[src/rtl/char_pkg.sv]
// char_pkg: shared attribute struct, shifter state enum and pixel helper for the character pipeline.
package char_pkg;
  localparam int COLOR_W = 24;
  typedef struct packed {
    logic [COLOR_W-1:0] fg;
    logic [COLOR_W-1:0] bg;
    logic               ul;
    logic               rev;
    logic               blink;
  } char_attr_t;
  typedef enum logic [1:0] {BLANK, SHIFT, HOLD} state_t;
  // Blink blanking hides both glyph and underline; inversion applies afterwards.
  function automatic logic pix_on(input logic b, input logic ul_hit, input logic invert, input logic blank);
    return ((b | ul_hit) & ~blank) ^ invert;
  endfunction
endpackage

[src/rtl/char_blink_ctr.sv]
// char_blink_ctr: free-running frame counter driving text blink and cursor blink.
module char_blink_ctr #(
  parameter int pBlinkBits = 5
) (
  input  logic                  dot_clk_i,
  input  logic                  rst_ni,
  input  logic                  frame_i,
  output logic [pBlinkBits-1:0] blink_ctr
);
  always_ff @(posedge dot_clk_i or negedge rst_ni)
    if (!rst_ni) blink_ctr <= '0;
    else if (frame_i) blink_ctr <= blink_ctr + pBlinkBits'(1);
endmodule

[src/rtl/char_pixel_shifter.sv]
// char_pixel_shifter: serialises a glyph scanline into coloured pixels, one per dot clock.
// Attributes lag one cell so they line up with the glyph bitmap arriving from char_ram.
module char_pixel_shifter import char_pkg::*; #(
  parameter int pColorBits = 24,
  parameter int pBlinkBits = 5
) (
  input  logic                  dot_clk_i,
  input  logic                  rst_ni,
  input  logic                  ce_i,
  input  logic [63:0]           bmp_i,
  input  logic [5:0]            maxScanpix_i,
  input  logic [5:0]            maxscanline_i,
  input  logic [5:0]            scanline_i,
  input  logic                  de_i,
  input  char_attr_t            attr_i,
  input  logic                  cursor_i,
  input  logic                  frame_i,
  output logic [pColorBits-1:0] rgb_o,
  output logic                  de_o
);
  state_t state, state_n;
  logic [63:0] sr;
  logic [5:0] cnt;
  char_attr_t attr_d, attr_c, pa;
  logic cur_d, cur_c, de_d, pc, bit_n, p, show_pix, de_n;
  logic [pColorBits-1:0] rgb_n;
  logic [pBlinkBits-1:0] blink_ctr;
  logic unused_blink;

  char_blink_ctr #(.pBlinkBits(pBlinkBits)) u_blink (
    .dot_clk_i(dot_clk_i),
    .rst_ni(rst_ni),
    .frame_i(frame_i),
    .blink_ctr(blink_ctr)
  );

  assign unused_blink = ^blink_ctr[pBlinkBits-3:0];

  always_ff @(posedge dot_clk_i or negedge rst_ni)
    if (!rst_ni) state <= BLANK;
    else state <= state_n;

  always_comb
    state_n = ce_i ? (de_d ? SHIFT : BLANK) : (state == SHIFT && cnt == '0) ? HOLD : state;

  // On ce the first pixel comes straight from bmp_i so it appears one cycle later.
  always_comb begin
    pa       = ce_i ? attr_d : attr_c;
    pc       = ce_i ? cur_d : cur_c;
    bit_n    = ce_i ? bmp_i[maxScanpix_i] : sr[cnt - 6'd1];
    p        = pix_on(bit_n, pa.ul & (scanline_i == maxscanline_i),
                      pa.rev ^ (pc & ~blink_ctr[pBlinkBits-2]), pa.blink & blink_ctr[pBlinkBits-1]);
    show_pix = ce_i ? de_d : (state == SHIFT && cnt != '0);
    de_n     = ce_i ? de_d : state != BLANK;
    rgb_n    = show_pix ? (p ? pColorBits'(pa.fg) : pColorBits'(pa.bg)) : de_n ? pColorBits'(pa.bg) : '0;
  end

  always_ff @(posedge dot_clk_i or negedge rst_ni)
    if (!rst_ni) begin
      sr     <= '0;
      cnt    <= '0;
      attr_d <= '0;
      attr_c <= '0;
      cur_d  <= 1'b0;
      cur_c  <= 1'b0;
      de_d   <= 1'b0;
      rgb_o  <= '0;
      de_o   <= 1'b0;
    end else begin
      rgb_o <= rgb_n;
      de_o  <= de_n;
      if (ce_i) begin
        sr     <= bmp_i;
        cnt    <= maxScanpix_i;
        attr_c <= attr_d;
        cur_c  <= cur_d;
        attr_d <= attr_i;
        cur_d  <= cursor_i;
        de_d   <= de_i;
      end else if (state == SHIFT && cnt != '0) cnt <= cnt - 6'd1;
    end
endmodule
[config.mk]
export PLATFORM = asap7
export DESIGN_NAME = char_pixel_shifter
export DESIGN_NICKNAME = d
export VERILOG_FILES = /design/src/rtl/char_pkg.sv /design/src/rtl/char_blink_ctr.sv /design/src/rtl/char_pixel_shifter.sv
export SDC_FILE = /design/constraint.sdc
export NUM_CORES = 1
export LEC_CHECK = 0
export BUFFER_PORTS_ARGS = -buffer_cell BUFx2_ASAP7_75t_R
export CORE_MARGIN = 1
export CORE_UTILIZATION = 42
export CORNER = TC
export DETAILED_ROUTE_END_ITERATION = 8
export PLACE_DENSITY = 0.59
export SYNTH_ARGS = -nofsm -noshare
export SYNTH_HDL_FRONTEND = slang
export SYNTH_SLANG_ARGS = --single-unit
[constraint.sdc]
# times in ps, capacitances in fF
create_clock -name dot_clk_i -period 513 [get_ports dot_clk_i]
set_input_delay 25.65 -clock dot_clk_i [delete_from_list [all_inputs] [get_ports dot_clk_i]]
set_output_delay 25.65 -clock dot_clk_i [all_outputs]
set_load 0.5 [all_outputs]
Word level (Yosys, flattened, before mapping)
Cells that the tools add are included.
{ "word_totals": {"input_bits": 139, "reg_bits": 207, "output_inout_bits": 25} }
{ "classes": {"n_lt_le_gt_ge": 2, "bitwise": 9, "reduce_logical": 7, "eq_ne": 2, "muxes": 17, "addsub": 2} }
{ "ops": {"columns": ["cell", "count"], "rows": [
  ["$mux W24", 3],
  ["$mux W51", 1],
  ["$lt A6 B7 Y1 const B", 2],
  ["$bmux W1 S6", 2],
  ["$mux W6", 2],
  ["$mux W1", 7],
  ["$eq A6 B6 Y1", 1],
  ["$logic_not A6 Y1", 1],
  ["$reduce_bool A2 Y1", 3],
  ["$reduce_bool A6 Y1", 1],
  ["$sub A6 B1 Y6 const B", 1],
  ["$add A5 B1 Y5 const B", 1],
  ["$and A1 B1 Y1", 4],
  ["$mux W2", 2],
  ["$eq A2 B1 Y1 const B", 1],
  ["$logic_and A1 B1 Y1", 2],
  ["$not A1 Y1", 2],
  ["$xor A1 B1 Y1", 2],
  ["$or A1 B1 Y1", 1]
]} }

Depth between registers and ports, before layout
Gate-level depths: netlist of the first run.
{ "depth": {"word_depth": 9, "mapped_depth": 12, "ltp_nobuf": 9} }

Modules after synthesis
Synthesis of the first run repeated with hierarchy kept, for this count alone.
{ "unflattened": {"hier_cells": 990, "area_unflattened_um2": 151.165} }
{ "by_module_without_submodules": {"columns": ["mod", "instances", "area_each_um2", "cells_each"], "rows": [
  ["char_pixel_shifter", 1, 147.491, 969],
  ["char_blink_ctr", 1, 3.674, 21]
]} }

Least setup slack after synthesis of the first run
Ideal clock, no wire load.
{ "synth_timing": {"kind": "register to register", "startpoint": "reg cnt[0]", "endpoint": "reg rgb_o[4]", "arrival_ps": 408.6, "setup_time_ps": 8.7, "period_less_slack_ps": 417.3, "setup_slack_ps": 95.7, "stages_incl_launch_ff": 12, "cell_sequence": "DFFASRHQNx1 BUFx4f BUFx4f OR3x1 OA211x2 OR3x1 AO32x1 OA222x2 AO221x1 OA211x2 BUFx6f AO32x1"} }
{ "synth_between": {"elab_chain_len": 9, "word_cells_on_any_way": 12, "cone_classes": "1 x add/sub; 6 x mux; 3 x bitwise; 2 x reduce/logical"} }
{ "synth_lines": {"columns": ["item", "line_no", "rtl"], "rows": [
  ["from (decl)", "char_pixel_shifter.sv:23", "logic [5:0] cnt;"],
  ["from (signal assigned)", "char_pixel_shifter.sv:74", "cnt <= maxScanpix_i;"],
  ["from (signal assigned)", "char_pixel_shifter.sv:80", "end else if (state == SHIFT && cnt != '0) cnt <= cnt - 6'd1;"],
  ["$sub A6 B1 Y6", "char_pixel_shifter.sv:50", "bit_n = ce_i ? bmp_i[maxScanpix_i] : sr[cnt - 6'd1];"],
  ["$bmux W1 S6", "char_pixel_shifter.sv:50", null],
  ["$mux W1 (not written as such)", "char_pixel_shifter.sv:50", null],
  ["$mux W1", "char_pixel_shifter.sv:50", null],
  ["$or A1 B1 Y1", "char_pkg.sv:14", "return ((b | ul_hit) & ~blank) ^ invert;"],
  ["$and A1 B1 Y1", "char_pkg.sv:14", null],
  ["$xor A1 B1 Y1", "char_pkg.sv:14", null],
  ["$mux W24", "char_pixel_shifter.sv:55", "rgb_n = show_pix ? (p ? pColorBits'(pa.fg) : pColorBits'(pa.bg)) : de_n ? pColorBits'(pa.bg) : '0;"],
  ["$mux W24 (*)", "char_pixel_shifter.sv:55", null],
  ["via rgb_n[4]", "char_pixel_shifter.sv:26", "logic [pColorBits-1:0] rgb_n;"],
  ["to (signal assigned)", "char_pixel_shifter.sv:70", "rgb_o <= rgb_n;"],
  ["to (decl)", "char_pixel_shifter.sv:18", "output logic [pColorBits-1:0] rgb_o,"]
]} }
The timed path passes the listed nets; every way through them passes the cells marked *. The select of a mux whose other input is x is not followed.
A chain may end at the register's enable or synchronous reset.

Worst setup path after layout of the first run
{ "layout_timing": {"startpoint": "reg cnt[0]", "endpoint": "reg rgb_o[18]"} }
Same word-level chain as after synthesis.

==> qor.csv, run 1 <==
metric;value;unit
final WL;3.66;mm
Synth Flop Type;DFFASRHQNx1;
CTS clk-pin slew, worst paths;16;ps
Root Driver;BUFx4;
Leak;142;nW
sequential element share of the synthesized area;0.527;
CP max stage delay;105;ps
largest net degree at the start of global routing;118;
H-tree depth;1;
antenna-violating nets left;0;
first-pass GRT wire length;5.44;mm
Clk Latency, worst-skew pair;100;ps
CTS sink cnt;207;
gpl congestion;0.559;
crit end category;flop;
Max Freq;2.06;GHz
row count;69;
hold slack final;1.70;ps
crit-path most repeated cell;OA211x2;
die height;20.8;µm
Synth Register Bits;207;
Final HPWL DP;2.25;mm
die area;434;µm²
synthesized instance count;970;
Port Buf Inserts;163;
Final period util;0.945;
Power Density;6360;mW/mm²
Initial Util;0.426;
worst slack, placed;15.7;ps
final instance area;213;µm²
Hold Crit Class;in -> async;
Max-Cap Viols;0;
worst-path maximum fanout;24;
Synth Warn #;1;
Final WS setup;28.4;ps
critical path type;reg -> reg;
GR Util M3;0.199;
Worst EP arrival;574;ps
Most Used Layer, Global Route;M2;
Fin. Hold Viols;0;
r2r setup slk;28;ps
Layout Skew;8.07;ps
final setup vio count;0;
Filler cells;1778;
I/O pin cnt;164;
post-route setup TNS;0;ps
Slew headroom;0.123;
crit path from;cnt[0];
CTS Buf Count;26;
placed cell areas;170;µm²
GRT overflow;0;
Synth async-reset ratio;1.00;
fraction of final layout cells sized beyond drive strength 1;0.494;
Syn Area/Cell;0.154;µm²
GRT Util Overall;0.0952;
slowest cell on the critical path;DFFASRHQNx1;
critical-path cell list;BUFx3 > NAND2x2 > AND2x2 > OA211x2 > OR5x1 > AO22x1 > OA222x2 > AO221x1 > OA211x2 > AO32x1;
DRC violations left;0;
fin. max-slew vios;0;
via count;12400;
Post-Syn Area;149;µm²
P&R area growth vs syn;43.0;%
status;complete, no violations;
DR pass1 iterations;4;
Cell variety after synth;37;
M4 Usage GRT;0.0204;
Core Box Area;350;µm²
n_diodes;0;
reg2reg start;cnt[0];
vias per std cell;6.35;
Chip Width;20.8;µm
Nets;1937;
fin crit period;485;ps
Worst VDD drop;2.06;mV
GR Layer Usage M2;0.223;
RSZ-0062 raised after global routing;false;
wire length per cell;1.87;µm
clock tree from TritonCTS;built;
Worst-Margin Slew;281;ps
Critical Path Start Type;flop;
vias in the first global route;10900;
Required @ worst endpoint;603;ps
First DRT Iteration DRCs;323;
worst-case clock buffer depth;3;
[placed cells by master (no fill, tap or decap), types with 11 or more instances in the layout]
| cell type | count |
|---|---|
| BUFx2 | 650 |
| DFFASRHQNx1 | 207 |
| TIEHIx1 | 207 |
| AO21x1 | 140 |
| NOR2x1 | 110 |
| AND2x2 | 86 |
| INVx1 | 76 |
| AOI21x1 | 51 |
| NAND2x1 | 50 |
| OA211x2 | 46 |
| BUFx8 | 35 |
| AO32x1 | 26 |
| OR3x1 | 18 |
| XNOR2x2 | 15 |
| AND3x1 | 13 |
| OA21x2 | 11 |
[report_power, final]
part           switching [mW]  internal [mW]
Sequential             0.0392          0.472
Clock                   0.174          0.282
Combinational           0.180          0.209
[worst paths after layout]
check,end,depth (start not counted)
min in group dot_clk_i,attr_c[2],4
worst max-delay path,rgb_o[18],10
worst min-delay path,rgb_o[5],5
worst min register to register,attr_c[18],1
max in group asynchronous,attr_d[49],5
worst max register to register,rgb_o[18],10
[metrics by stage]
stage	utilization	instances	power [mW]
2_1_floorplan	-	1176	0.758
3_3_place_gp	0.486	1425	0.831
3_5_place_dp	0.486	1425	0.833
4_1_cts	0.570	1769	1.33
5_1_grt	0.609	1955	1.40
6_report	0.609	1955	1.36
[critical path: cells and delay by family, from the launching register on]
family	cells	cell delay (ps)
AND/OR/NAND/NOR	3	91
AO/OA/AOI/OAI	6	235
buffers and inverters	1	39
flip-flops	1	105
[flip-flops by register name, indices dropped and copies added (netlist names)]
| signal | cells |
|---|---|
| attr_d | 51 |
| cur_d | 1 |
| de_d | 1 |
| cur_c | 1 |
| de_o | 1 |
| cnt | 6 |
| rgb_o | 24 |
| u_blink.blink_ctr | 5 |
| attr_c | 51 |
| sr | 64 |
| state | 2 |
[what timing repair did]
item	CTS	global route
hold buffers	297	186
hold endpoints to repair	223	223
gates resized for setup	0	1
setup buffers	0	0
setup endpoints to repair	0	24
[kinds of logic (layout without fill, tap and decap cells)]
logic type / Yosys count / in the layout / share of synthesized area
AOI/OAI and AO/OA: 305 / 305 / 0.218
xor gates and xnor gates: 18 / 18 / 0.0194
buffers and inverters: 146 / 787 / 0.0625
DFF: 207 / 207 / 0.527
other: 1 / 207 / 0.000294
and+or+nand+nor: 293 / 293 / 0.173
[cell usage after synthesis (all sizes together) (2+ instances only)]
cell type    n  area, µm²
AO32        26       3.03
AND2        86       7.52
NOR2       110       9.62
AOI21       51       5.95
AO221        7       1.02
OR2         10      0.875
DFFASRHQN  207       78.5
INV         80       3.56
XOR2         3      0.481
OA211       46       5.37
AND4         4      0.408
OA33         8       1.17
OAI21        6      0.700
AO21       140       12.2
XNOR2       15       2.41
AND3        13       1.14
OA21        11       1.12
OA31         2      0.437
NAND2       51       4.52
AO31         2      0.467
BUF         66       5.76
OR3         18       1.57
[routing by layer]
layer  wire length [µm]  up-vias
M1                    -     4724
M6                    0        0
M2                 1350     6868
M4                  291      118
M7                    0        -
M3                 1890      698
M5                  118        0
[final cells by class]
cell class | instances | area [µm²] | area share
tie | 207 | 9.05 | 0.0425
tap | 138 | 4.02 | 0.0189
inverter | 80 | 3.60 | 0.0169
sequential | 207 | 78.5 | 0.368
clock buffer | 47 | 7.64 | 0.0359
multi-input combinational | 616 | 61.2 | 0.287
timing repair buffer | 660 | 49.1 | 0.230
Power figures use the tool's default switching activity.
==> run 2, diff against run 1 <==
--- a/config.mk
+++ b/config.mk
@@ -5,6 +5,7 @@
 export SDC_FILE = /design/constraint.sdc
 export NUM_CORES = 1
 export LEC_CHECK = 0
+export ABC_AREA = 1
 export BUFFER_PORTS_ARGS = -buffer_cell BUFx2_ASAP7_75t_R
 export CORE_MARGIN = 1
 export CORE_UTILIZATION = 42
==> run 2 against run 1 <==
  * The flow now finishes with violations (slew limit)
  * Fmax shrank 0.30%
  * First-iteration DRC count down 20%
  * Utilization decreased by 0.70 points
  * Total power increased by 4.9%
  * Wire length is 3.9% higher
  * Sequential share of layout area shrank 1.6 points
  * Critical path type unchanged
  * Critical endpoint is now rgb_o[12]
  * Largest cell class unchanged
  * Largest power group unchanged
==> qor.csv, run 2 <==
metric;value;unit;change
Overall Power;1.42;mW;+4.9%
die area;458;µm²;+5.5%
Post-synth top cells;DFFASRHQNx1, NOR2x1, AO21x1;;
via count;12600;;+1.5%
sequential element share of the synthesized area;0.496;;-0.0302
row count;71;;+2.9%
Post-Syn Area;158;µm²;+6.1%
final setup vio count;0;;unchanged
biggest regs;sr (64), attr_c (51), attr_d (51);;
post-route setup TNS;0;ps;unchanged
Syn Area/Cell;0.151;µm²;-1.6%
Filler cells;1965;;+11%
Chip Width;21.4;µm;+2.7%
Max Freq;2.06;GHz;-0.30%
violated checks;slew limit;;
Synth Flop Type;DFFASRHQNx1;;
vias in the first global route;11500;;+5.6%
post-synthesis adder-cell area fraction;0;;unchanged
fin. max-slew vios;73;;+73
FF+latch area;78.5;µm²;unchanged
First DRT Iteration DRCs;260;;-20%
Required @ worst endpoint;588;ps;-15 ps
min-delay src;ce_i;;
die height;21.4;µm;+2.7%
Nets;2020;;+4.3%
cell family with most CP delay;buffers and inverters;;
r2r setup slk;27;ps;about the same
WP buf/inv;3;;+2
GRT Util Overall;0.0962;;+0.00106
post-synth top area share;0.496;;-0.0302
DP Cell Count;1506;;+5.7%
RSZ-0062 raised after global routing;false;;
area occupied by multi-input gates;71.4;µm²;+17%
antenna-violating nets left;0;;unchanged
Compound-Gate Fraction of Synth Area;0.245;;+0.0265
crit end category;flop;;
Initial Util;0.427;;+0.000888
Synth Register Bits;207;;unchanged
hold endpoint;attr_c[2];;
critical-path cell list;BUFx3 > INVx1 > AO22x1 > OAI21x1 > AND2x2 > OAI21x1 > NAND2x1 > NAND2x1 > AOI21x1 > OAI21x1 > XOR2x2 > BUFx10 > NOR2x1 > AOI21x1;;
final WL;3.80;mm;+3.9%
Fin. Hold Viols;0;;unchanged
Largest Register;sr;;
RR Endpoint;rgb_o[12];;
synthesized instance count;1046;;+7.8%
Worst EP arrival;561;ps;-13 ps
reg2reg start;cnt[1];;
GRT overflow;0;;unchanged
fraction of final layout cells sized beyond drive strength 1;0.429;;-0.0656
critical path type;reg -> reg;;
worst hold path cell count;4;;
fin cells;2039;;+4.3%
largest net degree at the start of global routing;121;;+2.5%
M2 WL;1.36;mm;+0.37%
Core Box Area;371;µm²;+5.9%
M3 wire len;2.07;mm;+9.4%
Synth Warn #;1;;unchanged
max reg flops;64;;unchanged
most frequent cells in the layout;BUFx2, DFFASRHQNx1, TIEHIx1;;
largest family of logic cells by synthesized area;compound AO/OA/AOI/OAI gates;;
Worst VDD drop;2.56;mV;+24%
DRC violations left;0;;unchanged
placed cell areas;180;µm²;+5.8%
XOR/XNOR share of the synthesized area;0.0162;;-0.00314
worst reg-to-reg path cell count;14;;+4
n_diodes;0;;unchanged
Layout Skew;7.93;ps;-0.138 ps
most area-consuming cells after synthesis;DFFASRHQNx1, NOR2x1, AOI21x1;;
CP max stage delay;69;ps;-36 ps
WP depth;14;;+4
vias per std cell;6.18;;-2.7%
hold slack final;2.87;ps;+1.17 ps
gpl congestion;0.565;;+1.1%
Clk Latency, worst-skew pair;99;ps;about the same
worst-case clock buffer depth;3;;unchanged
first-pass GRT wire length;5.74;mm;+5.5%
Cell variety after synth;30;;-19%
Root Driver;BUFx4;;
Synth async-reset ratio;1.00;;unchanged
commonest non-fill, non-tap cell in the layout;BUFx2;;
Worst-Margin Slew;396;ps;+116 ps
Final period util;0.948;;+0.00284
status;complete, but fails checks;;
Hold Crit Class;in -> reg;;
Slew headroom;-0.239;;-0.362
crit-path most repeated cell;OAI21x1;;
final instance area;223;µm²;+4.6%
I/O pin cnt;164;;unchanged
Port Buf Inserts;163;;unchanged
clock tree from TritonCTS;built;;
wire length per cell;1.86;µm;-0.37%
fin crit period;486;ps;+1.46 ps
simple-gate share of the synthesized area;0.191;;+0.0179
P&R area growth vs syn;41.0;%;
CTS sink cnt;207;;unchanged
Critical Path Start Type;flop;;
DR pass1 iterations;4;;unchanged
area leader, netlist;DFFASRHQNx1;;
H-tree depth;1;;unchanged
Final HPWL DP;2.50;mm;+11%
worst-path maximum fanout;16;;-33%
Detail Route M4 WL;239;µm;-18%
slowest cell on the critical path;DFFASRHQNx1;;
Power Density;6380;mW/mm²;+0.23%
Leak;147;nW;+3.6%
CTS clk-pin slew, worst paths;16;ps;about the same
Max-Cap Viols;0;;unchanged
top-count cell post-synth;DFFASRHQNx1;;
CTS Buf Count;26;;unchanged
==> run 2: tightest hold or removal path, stage by stage <==
cell and delay, ps:
BUFx2 14, BUFx8 34, AND2x2 30, AOI21x1 10
==> run 2: area by class of cell <==
cell class / count / area share
tap: 142 / 0.0186
sequential: 207 / 0.352
clock inverter: 1 / 0.000392
inverter: 64 / 0.0131
timing repair buffer: 667 / 0.225
multi-input combinational: 708 / 0.320
tie: 207 / 0.0406
clock buffer: 43 / 0.0304
==> run 2: cells by family after synthesis <==
family,count (synthesis)
flops,207
compound gates,359
buf+inv,130
other cells,1
simple gates,333
xor+xnor,16
==> run 2: per-stage QoR <==
stage / setup slack, ps / utilization
after floorplan: 94.1 / -
after global placement: 33.4 / 0.486
after detailed placement: 28.8 / 0.486
after CTS: 27.3 / 0.566
after global routing: 14.3 / 0.602
final: 26.9 / 0.602
==> run 2: worst max path at each step <==
stage,startpoint,end,slack [ps]
floorplan,cnt[0],rgb_o[3],94
global placement,cnt[1],rgb_o[2],33
detailed placement,cnt[1],rgb_o[2],29
CTS,cnt[1],rgb_o[20],27
global route,cnt[1],rgb_o[23],14
finish,cnt[1],rgb_o[12],27
==> run 2: power by group <==
part	leakage, nW	internal (mW)	switching, mW	total, mW
registers	36.1	0.467	0.0401	0.507
clock network	9.19	0.249	0.169	0.418
logic	102	0.223	0.274	0.497
==> run 2: metal layers <==
metal | share of wire | GRT usage
M6 | 0 | 0
M4 | 0.063 | 0.0192
M5 | 0.034 | 0.0227
M7 | 0 | 0
M3 | 0.54 | 0.217
M2 | 0.36 | 0.207
==> run 2: what timing repair did <==
item	CTS	global route
setup buffers	0	0
hold endpoints to repair	235	138
hold buffers	313	175
==> run 3, diff against run 2 <==
--- a/config.mk
+++ b/config.mk
@@ -10,8 +10,10 @@
 export CORE_MARGIN = 1
 export CORE_UTILIZATION = 42
 export CORNER = TC
+export CTS_CLUSTER_DIAMETER = 15
 export DETAILED_ROUTE_END_ITERATION = 8
 export PLACE_DENSITY = 0.59
+export SETUP_SLACK_MARGIN = 40.0
 export SYNTH_ARGS = -nofsm -noshare
 export SYNTH_HDL_FRONTEND = slang
 export SYNTH_SLANG_ARGS = --single-unit
==> run 3 against run 2 <==
  * The flow still finishes with violations (slew limit)
  * Design area grew 0.43%
  * Utilization increased by 0.26 points
  * Die area stayed put
  * Critical path depth up 1
  * First-iteration DRC count is 4.6% lower
  * Critical endpoint unchanged
  * Largest cell class unchanged
  * Highest routed layer unchanged
==> qor.csv, run 3 (synthesis results as in run 2) <==
metric;value;unit;change
fin cells;2048;;+0.44%
CTS sink cnt;207;;unchanged
First DRT Iteration DRCs;248;;-4.6%
fin. max-slew vios;74;;+1.4%
Required @ worst endpoint;588;ps;about the same
Worst-Margin Slew;393;ps;-3.45 ps
crit end category;flop;;
Root Driver;BUFx4;;
fraction of final layout cells sized beyond drive strength 1;0.433;;+0.00427
Nets;2029;;+0.45%
Leak;149;nW;+0.76%
Slew headroom;-0.228;;+0.0108
Worst EP arrival;533;ps;-28 ps
final WL;3.82;mm;+0.45%
Largest Register;sr;;
CTS Buf Count;26;;unchanged
Max-Cap Viols;0;;unchanged
Layout Skew;7.71;ps;-0.221 ps
row count;71;;unchanged
DRC violations left;0;;unchanged
Core Box Area;371;µm²;unchanged
P&R area growth vs syn;41.7;%;
gpl congestion;0.565;;unchanged
antenna-violating nets left;0;;unchanged
Power Density;6460;mW/mm²;+1.2%
Initial Util;0.427;;unchanged
biggest regs;sr (64), attr_c (51), attr_d (51);;
DP Cell Count;1506;;unchanged
violated checks;slew limit;;
GRT Util Overall;0.0963;;about the same
critical path type;reg -> reg;;
H-tree depth;1;;unchanged
Clk Latency, worst-skew pair;99;ps;about the same
Max Freq;2.18;GHz;+6.2%
DR pass1 iterations;4;;unchanged
status;complete, but fails checks;;
final setup vio count;0;;unchanged
vias per std cell;6.14;;-0.51%
most frequent cells in the layout;BUFx2, DFFASRHQNx1, TIEHIx1;;
Final period util;0.892;;-0.0553
Port Buf Inserts;163;;unchanged
clock tree from TritonCTS;built;;
fin crit period;458;ps;-28.4 ps
commonest non-fill, non-tap cell in the layout;BUFx2;;
Worst VDD drop;2.88;mV;+13%
RSZ-0062 raised after global routing;false;;
die height;21.4;µm;unchanged
largest net degree at the start of global routing;121;;unchanged
n_diodes;0;;unchanged
Hold Crit Class;in -> reg;;
die area;458;µm²;unchanged
CTS clk-pin slew, worst paths;16;ps;about the same
Critical Path Start Type;flop;;
I/O pin cnt;164;;unchanged
first-pass GRT wire length;5.74;mm;about the same
wire length per cell;1.86;µm;about the same
worst-case clock buffer depth;3;;unchanged
Filler cells;1954;;-0.56%
Final HPWL DP;2.50;mm;unchanged
worst-path maximum fanout;16;;unchanged
vias in the first global route;11500;;-0.078%
post-route setup TNS;0;ps;unchanged
Chip Width;21.4;µm;unchanged
max reg flops;64;;unchanged
GRT overflow;0;;unchanged
via count;12600;;-0.071%
Fin. Hold Viols;0;;unchanged
[run 3: cell types whose count changed in the layout (fill, tap and decap cells not counted)]
cell,previous run,this run
INVx2,5,6
XOR2x2,13,14
BUFx3,7,14
INVx3,2,4
BUFx4f,0,1
INVx1,57,54
[run 3: power by group]
group | switching (mW) | internal (mW) | leakage [nW]
Combinational | 0.280 | 0.240 | 103
Sequential | 0.0401 | 0.467 | 36.1
Clock | 0.169 | 0.249 | 9.19
[run 3: critical path: stages, from the launching register on]
cell and delay (ps):
DFFASRHQNx1 73, NAND2x2 29, AND2x2 39, NOR2x2 28, INVx3 25, NOR2x1 15
NAND2x1 14, AOI21x1 14, AOI21x1 15, NAND2x1 11, AOI21x1 16, OAI21x1 23
XOR2x2 51, BUFx10 38, NOR2x1 18, AOI21x1 15
[run 3: timing repair]
action | 4_1_cts | 5_1_grt
endpoints found under the hold margin | 235 | 138
pin swaps | 0 | 3
cloned | 0 | 1
setup buffers | 0 | 8
hold buffers | 313 | 175
setup endpoints to repair | 24 | 24
[run 3: layer usage]
metal | routed length, µm | track usage
M6 | 0 | 0
M5 | 130 | 0.0227
M3 | 2080 | 0.216
M4 | 235 | 0.0192
M7 | 0 | 0
M2 | 1370 | 0.208
[run 3: cell type report]
class / count / area, µm² / area share
Tie cell: 207 / 9.05 / 0.0404
Timing Repair Buffer: 675 / 50.8 / 0.227
Inverter: 64 / 3.00 / 0.0134
Clock inverter: 1 / 0.0875 / 0.000391
Multi-Input combinational cell: 709 / 71.6 / 0.320
Sequential cell: 207 / 78.5 / 0.350
Clock buffer: 43 / 6.78 / 0.0303
Tap cell: 142 / 4.14 / 0.0185
[run 3: metrics by stage]
stage,worst slack [ps],cell area (µm²),power (mW),hold slack (ps),util
floorplan,94.1,167,0.855,4.49,-
global placement,33.4,180,0.934,47.9,0.486
detailed placement,28.8,180,0.937,49.4,0.486
CTS,38.1,210,1.40,-52.7,0.566
global route,40.3,224,1.50,1.94,0.604
finish,55.3,224,1.45,2.95,0.604
[run 3: worst paths after layout]
kind | startpoint | end | slack (ps) | cells past startpoint
min reg2reg | attr_c[0] | attr_c[0] | 55 | 1
min | ce_i | attr_c[2] | 3 | 4
min in group asynchronous | rst_ni | sr[52] | 11 | 6
max reg2reg | cnt[1] | rgb_o[12] | 55 | 15
max | cnt[1] | rgb_o[12] | 55 | 15
max in group asynchronous | rst_ni | attr_d[27] | 411 | 6
